`src/rtl/xcvr_8b10b_pkg.sv`:
```
// Shared link-state encoding and 8B/10B idle/comma constants for the link controller.
package xcvr_8b10b_pkg;

    typedef enum logic [1:0] {
        RESET_WAIT = 2'd0,
        ALIGN      = 2'd1,
        LOCKING    = 2'd2,
        LINK_UP    = 2'd3
    } link_state_e;

    localparam logic [7:0]  K28_5           = 8'hBC;
    localparam logic [7:0]  D21_5           = 8'hB5;
    localparam logic [15:0] IDLE_WORD_DEF   = {D21_5, K28_5};
    localparam logic [1:0]  IDLE_DATAK_DEF  = 2'b01;

    function automatic logic [2:0] state_to_port(input link_state_e s);
        return {1'b0, s};
    endfunction

endpackage

```
`src/rtl/xcvr_8b10b_link_ctrl_err_mon.sv`:
```
// RX word error qualification plus LINK_UP error-window/threshold tracking.
// Counters run only while en is high and are held cleared otherwise.
module xcvr_8b10b_err_mon #(
    parameter int ERR_WINDOW = 256,
    parameter int ERR_THRESH = 4
) (
    input  logic       clk_clk,
    input  logic       rst_n,
    input  logic       en,
    input  logic [1:0] rx_syncstatus,
    input  logic [1:0] rx_errdetect,
    input  logic [1:0] rx_disperr,
    output logic       word_err,
    output logic       degrade
);

    localparam int WIN_W = (ERR_WINDOW > 1) ? $clog2(ERR_WINDOW) : 1;
    localparam int CNT_W = $clog2(ERR_THRESH + 1);
    localparam int INC_W = CNT_W + 1;

    logic [WIN_W-1:0] win_q, win_d;
    logic [CNT_W-1:0] cnt_q, cnt_d;
    logic             wrap;
    logic [INC_W-1:0] inc;

    always_comb begin
        word_err = (|rx_errdetect) | (|rx_disperr) | ~(&rx_syncstatus);
        wrap     = (win_q == WIN_W'(ERR_WINDOW - 1));
        // An error landing on the wrap cycle opens the new window's tally.
        inc      = (wrap ? '0 : {1'b0, cnt_q}) + INC_W'(word_err);
        degrade  = en & word_err & (inc >= INC_W'(ERR_THRESH));
        win_d    = wrap ? '0 : win_q + 1'b1;
        cnt_d    = inc[CNT_W-1:0];
    end

    always_ff @(posedge clk_clk) begin
        if (!rst_n || !en) begin
            win_q <= '0;
            cnt_q <= '0;
        end else begin
            win_q <= win_d;
            cnt_q <= cnt_d;
        end
    end

endmodule

```
`src/rtl/xcvr_8b10b_link_ctrl.sv`:
```
// Per-channel 8B/10B link bring-up/monitor controller (idle until lock, then user traffic).
// Optional LINK_STATS_EN macro adds saturating relink and error totals.
module xcvr_8b10b_link_ctrl
    import xcvr_8b10b_pkg::*;
#(
    parameter int          LOCK_CYCLES   = 64,
    parameter int          ERR_WINDOW    = 256,
    parameter int          ERR_THRESH    = 4,
    parameter int          ALIGN_TIMEOUT = 4096,
    parameter logic [15:0] IDLE_WORD     = IDLE_WORD_DEF,
    parameter logic [1:0]  IDLE_DATAK    = IDLE_DATAK_DEF
) (
    input  logic        clk_clk,
    input  logic        reset_reset_n,
    input  logic        tx_ready,
    input  logic        rx_ready,
    input  logic [15:0] rx_parallel_data,
    input  logic [1:0]  rx_datak,
    input  logic [1:0]  rx_syncstatus,
    input  logic [1:0]  rx_errdetect,
    input  logic [1:0]  rx_disperr,
    output logic        rx_std_wa_patternalign,
    output logic [15:0] tx_parallel_data,
    output logic [1:0]  tx_datak,
    input  logic [15:0] user_tx_data,
    input  logic [1:0]  user_tx_datak,
    output logic        user_tx_ready,
    output logic [15:0] user_rx_data,
    output logic [1:0]  user_rx_datak,
    output logic        user_rx_valid,
    output logic        link_up,
    output logic [2:0]  link_state
`ifdef LINK_STATS_EN
    ,
    output logic [15:0] relink_count,
    output logic [15:0] err_total
`endif
);

    localparam int CLEAN_W = $clog2(LOCK_CYCLES + 1);
    localparam int TO_W    = (ALIGN_TIMEOUT > 1) ? $clog2(ALIGN_TIMEOUT) : 1;

    link_state_e        state_q, state_d;
    logic               pa_q, pa_d;
    logic [CLEAN_W-1:0] clean_q, clean_d;
    logic [TO_W-1:0]    to_q, to_d;
    logic [15:0]        tx_data_q;
    logic [1:0]         tx_datak_q;
    logic               tx_rdy_q;
    logic [15:0]        rx_data_q;
    logic [1:0]         rx_datak_q;
    logic               rx_valid_q;
    logic               link_up_q;
    logic               word_err;
    logic               degrade;
    logic               stay_up;

    xcvr_8b10b_err_mon #(
        .ERR_WINDOW (ERR_WINDOW),
        .ERR_THRESH (ERR_THRESH)
    ) u_err_mon (
        .clk_clk       (clk_clk),
        .rst_n         (reset_reset_n),
        .en            (state_q == LINK_UP),
        .rx_syncstatus (rx_syncstatus),
        .rx_errdetect  (rx_errdetect),
        .rx_disperr    (rx_disperr),
        .word_err      (word_err),
        .degrade       (degrade)
    );

    always_comb begin
        state_d = state_q;
        pa_d    = 1'b0;
        clean_d = '0;
        to_d    = '0;
        if (!(tx_ready && rx_ready)) begin
            state_d = RESET_WAIT;
        end else begin
            case (state_q)
                RESET_WAIT: begin
                    state_d = ALIGN;
                    pa_d    = 1'b1;
                end
                ALIGN: begin
                    if (!word_err) begin
                        state_d = LOCKING;
                        clean_d = CLEAN_W'(1);
                    end else if (to_q == TO_W'(ALIGN_TIMEOUT - 1)) begin
                        pa_d = 1'b1;
                    end else begin
                        to_d = to_q + 1'b1;
                    end
                end
                LOCKING: begin
                    if (word_err) begin
                        state_d = ALIGN;
                        pa_d    = 1'b1;
                    end else if (clean_q >= CLEAN_W'(LOCK_CYCLES - 1)) begin
                        state_d = LINK_UP;
                    end else begin
                        clean_d = clean_q + 1'b1;
                    end
                end
                LINK_UP: begin
                    if (degrade) begin
                        state_d = ALIGN;
                        pa_d    = 1'b1;
                    end
                end
                default: state_d = RESET_WAIT;
            endcase
        end
        // User traffic flows only on cycles that both start and end in LINK_UP.
        stay_up = (state_q == LINK_UP) && (state_d == LINK_UP);
    end

    always_ff @(posedge clk_clk) begin
        if (!reset_reset_n) begin
            state_q    <= RESET_WAIT;
            pa_q       <= 1'b0;
            clean_q    <= '0;
            to_q       <= '0;
            tx_data_q  <= IDLE_WORD;
            tx_datak_q <= IDLE_DATAK;
            tx_rdy_q   <= 1'b0;
            rx_data_q  <= '0;
            rx_datak_q <= '0;
            rx_valid_q <= 1'b0;
            link_up_q  <= 1'b0;
        end else begin
            state_q    <= state_d;
            pa_q       <= pa_d;
            clean_q    <= clean_d;
            to_q       <= to_d;
            tx_data_q  <= stay_up ? user_tx_data  : IDLE_WORD;
            tx_datak_q <= stay_up ? user_tx_datak : IDLE_DATAK;
            tx_rdy_q   <= (state_d == LINK_UP);
            rx_data_q  <= rx_parallel_data;
            rx_datak_q <= rx_datak;
            rx_valid_q <= stay_up & ~word_err;
            link_up_q  <= (state_d == LINK_UP);
        end
    end

`ifdef LINK_STATS_EN
    logic [15:0] relink_q;
    logic [15:0] err_total_q;

    always_ff @(posedge clk_clk) begin
        if (!reset_reset_n) begin
            relink_q    <= '0;
            err_total_q <= '0;
        end else begin
            if ((state_q == LINK_UP) && (state_d != LINK_UP) && (relink_q != 16'hFFFF))
                relink_q <= relink_q + 16'd1;
            if ((state_q == LINK_UP) && word_err && (err_total_q != 16'hFFFF))
                err_total_q <= err_total_q + 16'd1;
        end
    end

    assign relink_count = relink_q;
    assign err_total    = err_total_q;
`endif

    assign rx_std_wa_patternalign = pa_q;
    assign tx_parallel_data       = tx_data_q;
    assign tx_datak               = tx_datak_q;
    assign user_tx_ready          = tx_rdy_q;
    assign user_rx_data           = rx_data_q;
    assign user_rx_datak          = rx_datak_q;
    assign user_rx_valid          = rx_valid_q;
    assign link_up                = link_up_q;
    assign link_state             = state_to_port(state_q);

endmodule
```
`config.mk`:
```
export PLATFORM = ihp-sg13g2
export DESIGN_NAME = xcvr_8b10b_link_ctrl
export DESIGN_NICKNAME = d
export VERILOG_FILES = /design/src/rtl/xcvr_8b10b_pkg.sv /design/src/rtl/xcvr_8b10b_link_ctrl_err_mon.sv /design/src/rtl/xcvr_8b10b_link_ctrl.sv
export SDC_FILE = /design/constraint.sdc
export NUM_CORES = 1
export LEC_CHECK = 0
export BUFFER_PORTS_ARGS = -buffer_cell sg13g2_buf_4
export CAP_MARGIN = 20
export CELL_PAD_IN_SITES_DETAIL_PLACEMENT = 0
export CELL_PAD_IN_SITES_GLOBAL_PLACEMENT = 1
export CORE_MARGIN = 20
export CORE_UTILIZATION = 40
export DETAILED_ROUTE_END_ITERATION = 10
export HOLD_SLACK_MARGIN = 0.08
export PLACE_DENSITY = 0.79
export REMOVE_ABC_BUFFERS = 1
export SETUP_SLACK_MARGIN = 0.05
export SYNTH_ARGS = -nofsm -noshare
export SYNTH_HDL_FRONTEND = slang
export SYNTH_HIERARCHICAL = 1
export SYNTH_SLANG_ARGS = --single-unit
```
`constraint.sdc`:
```
create_clock -name clk_clk -period 3.7 [get_ports clk_clk]
set_input_delay 0.185 -clock clk_clk [delete_from_list [all_inputs] [get_ports clk_clk]]
set_output_delay 0.185 -clock clk_clk [all_outputs]
set_load 0.01 [all_outputs]
```
==> summary.txt, run 1 <==
Logic synthesis
  • Avg Cell Area, Syn: between 20 and 25 um^2
  • Synth Instances: around 260
  • Synth top area cells: dfrbpq_1 (64%), and2_1 (4.6%), nor2_1 (3.0%), nand2b_2 (2.7%), xnor2_1 (2.2%)
  • Yosys top cell area share: 63.9%
  • Mapped Area: approximately 5400 um^2
  • Top_reg_cell synth: dfrbpq_1
  • FF+latch count, synth: 70
  • Netlist cell types: 32
  • Count leader, synth: dfrbpq_1
  • Synth cell count leaders: dfrbpq_1 (70), and2_1 (27), nor2_1 (22)
  • Synth area leader: dfrbpq_1
  • Yosys warnings: 4
  • Post-synthesis sequential area ratio: a little under two thirds

Timing
  • Rel. slew slack: between 80% and 90%
  • Max Clock Skew: 0.00327 ns
  • Fin. Hold Viols: 0
  • Slew Viols, Final: 0
  • Setup violators final: 0
  • RSZ-0062 raised after global routing: false
  • Final worst-path cycle share: between 40% and 50%
  • Total negative slack: 0 ns
  • Slew @ Worst Pin: ~0.45 ns
  • Max-fanout violation count: 1
  • Crit path time final: between 1.5 and 2 ns
  • Fmax: 551 MHz

Place
  • DP Area: 7010 um^2
  • Final HPWL DP: 7220 um
  • RD Place Congestion: roughly 0.54
  • Port buffer count: between 80 and 90

Status
  • Status: finished, violations left
  • Failing checks: fanout limit

Critical path
  • Slowest-stage cell, CP: and4_1
  • Buf+Inv Stages, Crit Path: 2
  • Kind of end point of the critical path: flip-flop
  • CP Data Required Time: 3.91 ns
  • Slowest stage delay, CP: around 0.25 ns
  • Max Fanout on Critical Path: 8
  • WS Path Type: reg -> reg
  • CP Launch Type: flip-flop
  • CP arrival: 2.03 ns
  • Cell family with most CP delay: simple AND/OR/NAND/NOR gates
  • Worst Reg-to-Reg Cells: 8
  • WP depth: 8
  • Crit-path cells: and4_1 -> and4_1 -> a21oi_1 -> nand3b_1 -> nor2_2 -> buf_1 -> buf_1 -> and2_1

GRT
  • GRT Total Usage: approximately 5.6%
  • First-pass GRT wire length: 15,000 um
  • Initial antenna violation count: 0
  • Largest net degree at the start of global routing: 17
  • Vias in the first global route: 2,324
  • Grt ovf: 0

Clock tree
  • Post-CTS Setup Bufs: 0
  • Clock Path Buffers: 2
  • Post_cts resized: 0
  • CTS Buf Count: 17
  • Clk sink count: 70
  • Insertion delay to the later sink of the worst-skew pair: 0.33 ns
  • Clock root cell: buf_4
  • Reg clk slew, reported paths: roughly 0.03 ns
  • CTS tree: done
  • # H-tree levels: 4

Floorplan
  • Core area: approximately 13,000 um^2
  • Die area: between 20,000 and 25,000 um^2
  • Die width: approximately 160 um
  • Die Height: between 150 and 200 um
  • # Taps: 0
  • IO Count: approximately 90
  • Initial core utilization: a little over two fifths
  • Std cell rows: 29

Final layout
  • Share of layout cells above drive strength 1: ~25%
  • Fill cells: 580
  • Post-Layout Inst Area: ~8000 um^2
  • # diodes: 0
  • Sequential cell area: about 3400 um^2
  • Nets@finish: between 500 and 600
  • Area occupied by multi-input gates: approximately 1700 um^2
  • P&R area growth vs syn: 50.6%

Detailed routing
  • WL final: 9650 um
  • Antenna Violating Nets Remaining: 0
  • WL Metal4: between 40 and 50 um
  • Drt drc: 0
  • Top sig layer: Metal4
  • DR iter-0 viols: between 70 and 80
  • WL/cell: slightly above 20 um
  • WL Metal3: approximately 4600 um
  • Via/cell ratio: 4.55
  • DRT Pass-1 Iters: 4
  • DRT Metal2 WL: between 5000 and 6000 um
  • Vias: 2,149

Min path
  • Min-Delay Path Depth: 4
  • Hold/Removal Path Class: in -> reg

Power
  • Combinational share of power: roughly 5.5%
  • Clock network power share: ~33%
  • Max IR drop VDD: around 0.0037 V
  • Pwr dens: between 200 and 250 nW/um^2
  • Sw frac: around 14%
  • Internal power: approximately 1.4 mW
  • Reg power frac: 61.8%
  • Leakage: about 360 nW
  • P_sw: around 0.24 mW

Flow run
  • Number of max-cap violations: 0
[placed cells by master, fill, tap and decap left out, types with 9 or more instances in the layout]
| master | synthesis | final |
|---|---|---|
| inv_1 | 10 | 20 |
| dfrbpq_1 | 70 | 70 |
| nor3_1 | 10 | 10 |
| buf_8 | 4 | 16 |
| buf_4 | 3 | 88 |
| a21oi_1 | 10 | 10 |
| nor2_1 | 22 | 22 |
| nand3_1 | 11 | 11 |
| and2_1 | 27 | 27 |
| buf_1 | 4 | 9 |
| nand2b_2 | 10 | 10 |
| tiehi | 2 | 70 |
| dlygate4sd3_1 | 0 | 39 |
[worst register-to-register path, stage delays in order, from the launching register on]
cell      delay, ns
dfrbpq_1       0.22
and4_1         0.25
and4_1         0.22
a21oi_1        0.09
nand3b_1       0.18
nor2_2         0.18
buf_1          0.23
buf_1          0.21
and2_1         0.12
[path summary, 6_finish.rpt]
check | startpoint | to | slack, ns
worst max register to register | u_err_mon/win_q[0] | tx_parallel_data[0] | 1.89
worst min-delay path | rx_errdetect[1] | u_err_mon/cnt_q[1] | 0.15
worst min register to register | u_err_mon/cnt_q[2] | u_err_mon/cnt_q[2] | 0.31
worst max-delay path | u_err_mon/win_q[0] | tx_parallel_data[0] | 1.89
[stage by stage]
stage / setup WS [ns] / total power, mW / utilization, % / std cells / hold WS (ns)
after floorplan: 2.28 / 1.05 / - / 310 / 0.272
after global placement: 1.93 / 1.09 / 55.3 / 406 / 0.294
after detailed placement: 1.89 / 1.09 / 55.3 / 406 / 0.310
after CTS: 1.87 / 1.66 / 63.8 / 472 / 0.134
after global routing: 1.68 / 1.71 / 63.8 / 472 / 0.140
final: 1.89 / 1.65 / 63.8 / 472 / 0.148
[routing by layer]
metal   up-vias  track usage (%)
Metal3        8             9.36
Metal1     1252                -
Metal4        0                0
Metal5        -                0
Metal2      889             13.6
[power by group through the flow]
stage | sequential, mW | combinational [mW] | clock (mW)
2_1_floorplan | 1.03 | 0.0179 | 0
3_3_place_gp | 1.03 | 0.0625 | 0
3_5_place_dp | 1.03 | 0.0627 | 0
4_1_cts | 1.02 | 0.0888 | 0.557
5_1_grt | 1.02 | 0.0966 | 0.590
6_report | 1.02 | 0.0902 | 0.540
[state kept, by name, summed over array words and instances (netlist names)]
name and count:
u_err_mon/win_q 8, clean_q 6, state_q 2, link_up 1
user_rx_data 16, tx_parallel_data 16, user_rx_valid 1, u_err_mon/cnt_q 3
tx_datak 2, to_q 12, rx_std_wa_patternalign 1, user_rx_datak 2
[final cells by class]
cell class,instances,area share [%]
multi-input cells,158,20.7
inverters,11,0.763
tie cells,71,6.37
repair buffers,135,24.3
clock inverters,10,0.673
flip-flops and latches,70,42.4
clock buffers,17,4.84
[cells by family after synthesis]
kind of cell / synth area share [%]
AO/OA/AOI/OAI: 4.05
XOR/XNOR: 4.32
buffers and inverters: 4.59
flip-flops: 63.9
multiplexers: 1.35
other: 0.405
AND/OR/NAND/NOR: 21.4
[timing repair]
item | in CTS | in global routing
endpoints found under the hold margin | 36 | 0
hold buffers | 39 | 0
setup endpoints to repair | 0 | 0
No activity file was read; power rests on OpenSTA's default activity.
==> run 2: changes to the inputs <==
--- a/config.mk
+++ b/config.mk
@@ -5,12 +5,13 @@
 export SDC_FILE = /design/constraint.sdc
 export NUM_CORES = 1
 export LEC_CHECK = 0
+export ABC_AREA = 1
 export BUFFER_PORTS_ARGS = -buffer_cell sg13g2_buf_4
 export CAP_MARGIN = 20
 export CELL_PAD_IN_SITES_DETAIL_PLACEMENT = 0
 export CELL_PAD_IN_SITES_GLOBAL_PLACEMENT = 1
 export CORE_MARGIN = 20
-export CORE_UTILIZATION = 40
+export CORE_UTILIZATION = 37
 export DETAILED_ROUTE_END_ITERATION = 10
 export HOLD_SLACK_MARGIN = 0.08
 export PLACE_DENSITY = 0.79
==> constraint.sdc (replaced) <==
create_clock -name clk_clk -period 1.51 [get_ports clk_clk]
set_input_delay 0.0755 -clock clk_clk [delete_from_list [all_inputs] [get_ports clk_clk]]
set_output_delay 0.0755 -clock clk_clk [all_outputs]
set_load 0.01 [all_outputs]
==> run 2 against run 1 <==
The run still ends with fanout limit unresolved. Cell area up 4.9%. Largest power group unchanged. Final cell count up 14%. Synthesized cell count up 7.5%. First-iteration DRC count up 18%.
==> summary.txt, run 2 <==
Status
  • Status: finished, violations left (unchanged)
  • Failing checks: fanout limit (unchanged)

Timing
  • Setup violators final: 0 (unchanged)
  • Total negative slack: 0 ns (unchanged)
  • Crit path time final: 1.49 ns (was 1.81 ns)
  • Rel. slew slack: 92.1% (was 82.3%)
  • Final worst-path cycle share: 99.0% (was 49.0%)
  • Fin. Hold Viols: 0 (unchanged)
  • Max-fanout violation count: 1 (unchanged)
  • RSZ-0062 raised after global routing: true (was false)
  • Final worst slack: 0.0157 ns (was 1.89 ns)
  • Max Clock Skew: 0.00230 ns (was 0.00327 ns)
  • Fmax: 669 MHz (was 551 MHz)
  • Slew @ Worst Pin: 0.198 ns (was 0.445 ns)
  • Slew Viols, Final: 0 (unchanged)

Place
  • Placed cell count: 449 (was 406)
  • RD Place Congestion: 0.537 (was 0.542)
  • Dpl ws: -0.0679 ns (was 1.89 ns)
  • DP Area: 6990 um^2 (was 7010 um^2)
  • Port buffer count: 87 (unchanged)
  • Final HPWL DP: 7200 um (was 7220 um)

Power
  • Pwr dens: 479 nW/um^2 (was 204 nW/um^2)
  • Clock network power share: 32.5% (was 32.7%)
  • Max IR drop VDD: 0.00618 V (was 0.00375 V)
  • Leakage: 374 nW (was 357 nW)
  • Internal power: 3.48 mW (was 1.41 mW)
  • Sw frac: 14.4% (about the same)
  • Combinational share of power: 6.2% (was 5.5%)
  • Reg power frac: 61.3% (was 61.8%)
  • P_sw: 0.587 mW (was 0.237 mW)

Final layout
  • Most frequent cells in the layout: buf_4 (88), dfrbpq_1 (70), tiehi (70) (unchanged)
  • P&R area growth vs syn: 66.8% (was 50.6%)
  • Layout Cells excl Fill: 540 (was 472)
  • Post-layout util: 63.9% (was 63.8%)
  • Nets@finish: 578 (was 510)
  • Post-Layout Inst Area: 8490 um^2 (was 8090 um^2)
  • Share of layout cells above drive strength 1: 22.0% (was 25.0%)
  • # diodes: 0 (unchanged)
  • Fill cells: 631 (was 580)
  • Commonest non-fill, non-tap cell in the layout: buf_4 (unchanged)

Floorplan
  • Die width: 157 um (was 156 um)
  • Initial core utilization: 38.3% (was 42.4%)
  • IO Count: 89 (unchanged)
  • Die area: 24,700 um^2 (was 24,300 um^2)
  • Core area: 13,300 um^2 (was 12,700 um^2)
  • Std cell rows: 30 (was 29)
  • Die Height: 157 um (was 156 um)
  • # Taps: 0 (unchanged)

Logic synthesis
  • Mapped Area: 5090 um^2 (was 5370 um^2)
  • Yosys warnings: 4 (unchanged)
  • Compound-Gate Fraction of Synth Area: 2.32% (was 4.05%)
  • Synth top area cells: dfrbpq_1 (67%), nand2_1 (5.1%), inv_1 (4.6%), nor2_1 (4.3%), nor2b_1 (2.9%) (was dfrbpq_1 (64%), and2_1 (4.6%), nor2_1 (3.0%), nand2b_2 (2.7%), xnor2_1 (2.2%))
  • Count leader, synth: dfrbpq_1 (unchanged)
  • Mux contribution to synthesized area: 0% (was 1.35%)
  • Synth area leader: dfrbpq_1 (unchanged)
  • Largest family of logic cells by synthesized area: simple AND/OR/NAND/NOR gates (unchanged)
  • Synth Instances: 274 (was 255)
  • Netlist cell types: 24 (was 32)
  • Avg Cell Area, Syn: 18.6 um^2 (was 21.1 um^2)
  • Post-synthesis sequential area ratio: 67.4% (was 63.9%)
  • Top_reg_cell synth: dfrbpq_1 (unchanged)
  • FF+latch count, synth: 70 (unchanged)
  • Simple-gate share of the synthesized area: 21.8% (was 21.4%)
  • Yosys top cell area share: 67.4% (was 63.9%)
  • Post-synthesis xor/xnor area fraction: 2.00% (was 4.32%)
  • Synth cell count leaders: dfrbpq_1 (70), inv_1 (43), nand2_1 (36) (was dfrbpq_1 (70), and2_1 (27), nor2_1 (22))

GRT
  • Largest net degree at the start of global routing: 17 (unchanged)
  • Grt ovf: 0 (unchanged)
  • First-pass GRT wire length: 15,900 um (was 15,000 um)
  • Initial antenna violation count: 0 (unchanged)
  • Vias in the first global route: 2,414 (was 2,324)
  • GRT Total Usage: 5.91% (was 5.61%)

Detailed routing
  • DR iter-0 viols: 86 (was 73)
  • DRT Pass-1 Iters: 4 (unchanged)
  • Antenna Violating Nets Remaining: 0 (unchanged)
  • Vias: 2,292 (was 2,149)
  • Drt drc: 0 (unchanged)
  • Via/cell ratio: 4.24 (was 4.55)
  • WL/cell: 18.9 um (was 20.5 um)
  • WL final: 10,200 um (was 9650 um)

Flow run
  • Number of max-cap violations: 0 (unchanged)

Min path
  • Hold/Removal Path Class: in -> reg (unchanged)

Critical path
  • Kind of end point of the critical path: flip-flop (unchanged)
  • WS Path Type: reg -> reg (unchanged)
  • CP Data Required Time: 1.73 ns (was 3.91 ns)
  • CP Launch Type: flip-flop (unchanged)
  • CP arrival: 1.71 ns (was 2.03 ns)
  • Max Fanout on Critical Path: 8 (unchanged)

Clock tree
  • Reg clk slew, reported paths: 0.03 ns (about the same)
  • Clock Path Buffers: 2 (unchanged)
  • CTS tree: done (unchanged)
  • Clk sink count: 70 (unchanged)
  • Insertion delay to the later sink of the worst-skew pair: 0.33 ns (about the same)
  • # H-tree levels: 4 (unchanged)
  • Clock root cell: buf_4 (unchanged)
  • CTS Buf Count: 17 (unchanged)
## run 2: changes by cell type in the layout (fill, tap and decap cells not counted), sizes merged, moves of 6 or more
| cell | change |
|---|---|
| inv | +33 |
| nand2 | +31 |
| and2 | -25 |
| buf | +23 |
| dlygate4sd3 | +19 |
| nor2b | +16 |
| nor3 | +8 |
| nor2 | +7 |
| nand3 | -6 |
| xor2 | -6 |
## run 2: area by class of cell
type,instances,area [um^2],share of cell area (%)
Sequential cell,70,3430,40.4
Timing Repair Buffer,177,2500,29.5
Multi-Input combinational cell,151,1350,15.9
Tie cell,71,515,6.07
Clock buffer,17,392,4.62
Inverter,44,245,2.89
Clock inverter,10,54.4,0.641
## run 2: logic make-up after synthesis
| logic type | Yosys count |
|---|---|
| compound gates | 13 |
| flops | 70 |
| buf+inv | 50 |
| simple gates | 131 |
| xor+xnor | 7 |
| other cells | 3 |
## run 2: final timing paths
check / startpoint / endpoint / slack [ns] / cells after the start
max reg2reg: u_err_mon/win_q[2] / tx_parallel_data[2] / 0.02 / 13
min reg2reg: to_q[0] / to_q[0] / 0.29 / 1
max: u_err_mon/win_q[2] / tx_parallel_data[2] / 0.02 / 13
min: rx_disperr[0] / u_err_mon/cnt_q[0] / 0.11 / 5
## run 2: through the flow
step	total power, mW	hold slack (ns)
final	4.07	0.106
after global placement	2.67	0.223
after detailed placement	2.67	0.223
after CTS	4.09	-0.109
after floorplan	2.56	0.155
after global routing	4.20	0.121
## run 2: power by group through the flow
stage	Clock [mW]	Sequential (mW)	Combinational [mW]
after floorplan	0	2.52	0.0406
after global placement	0	2.52	0.150
after detailed placement	0	2.52	0.151
after CTS	1.36	2.50	0.242
after global routing	1.43	2.50	0.272
final	1.32	2.50	0.251
## run 2: what timing repair did
item	CTS	global route
hold endpoints to repair	43	1
hold buffers	57	1
endpoints found under the setup margin	19	20
setup buffers	3	3
pin swaps	3	6
resized for setup	3	6
## run 2: per-layer routing
metal	up-vias	wire [um]	track usage, %
Metal1	1353	-	-
Metal2	911	6090	16.2
Metal3	24	4060	8.35
Metal4	4	60	0
Metal5	-	27	0
## run 2: critical path: stages (launching register included)
cell	delay, ns
dfrbpq_1	0.18
nand3_1	0.12
nor3_2	0.12
nand4_1	0.19
nand2_1	0.09
a21oi_1	0.07
inv_1	0.04
o21ai_1	0.09
a21oi_2	0.10
nand2_2	0.07
nor2_2	0.09
buf_8	0.10
buf_16	0.07
nand2b_1	0.05
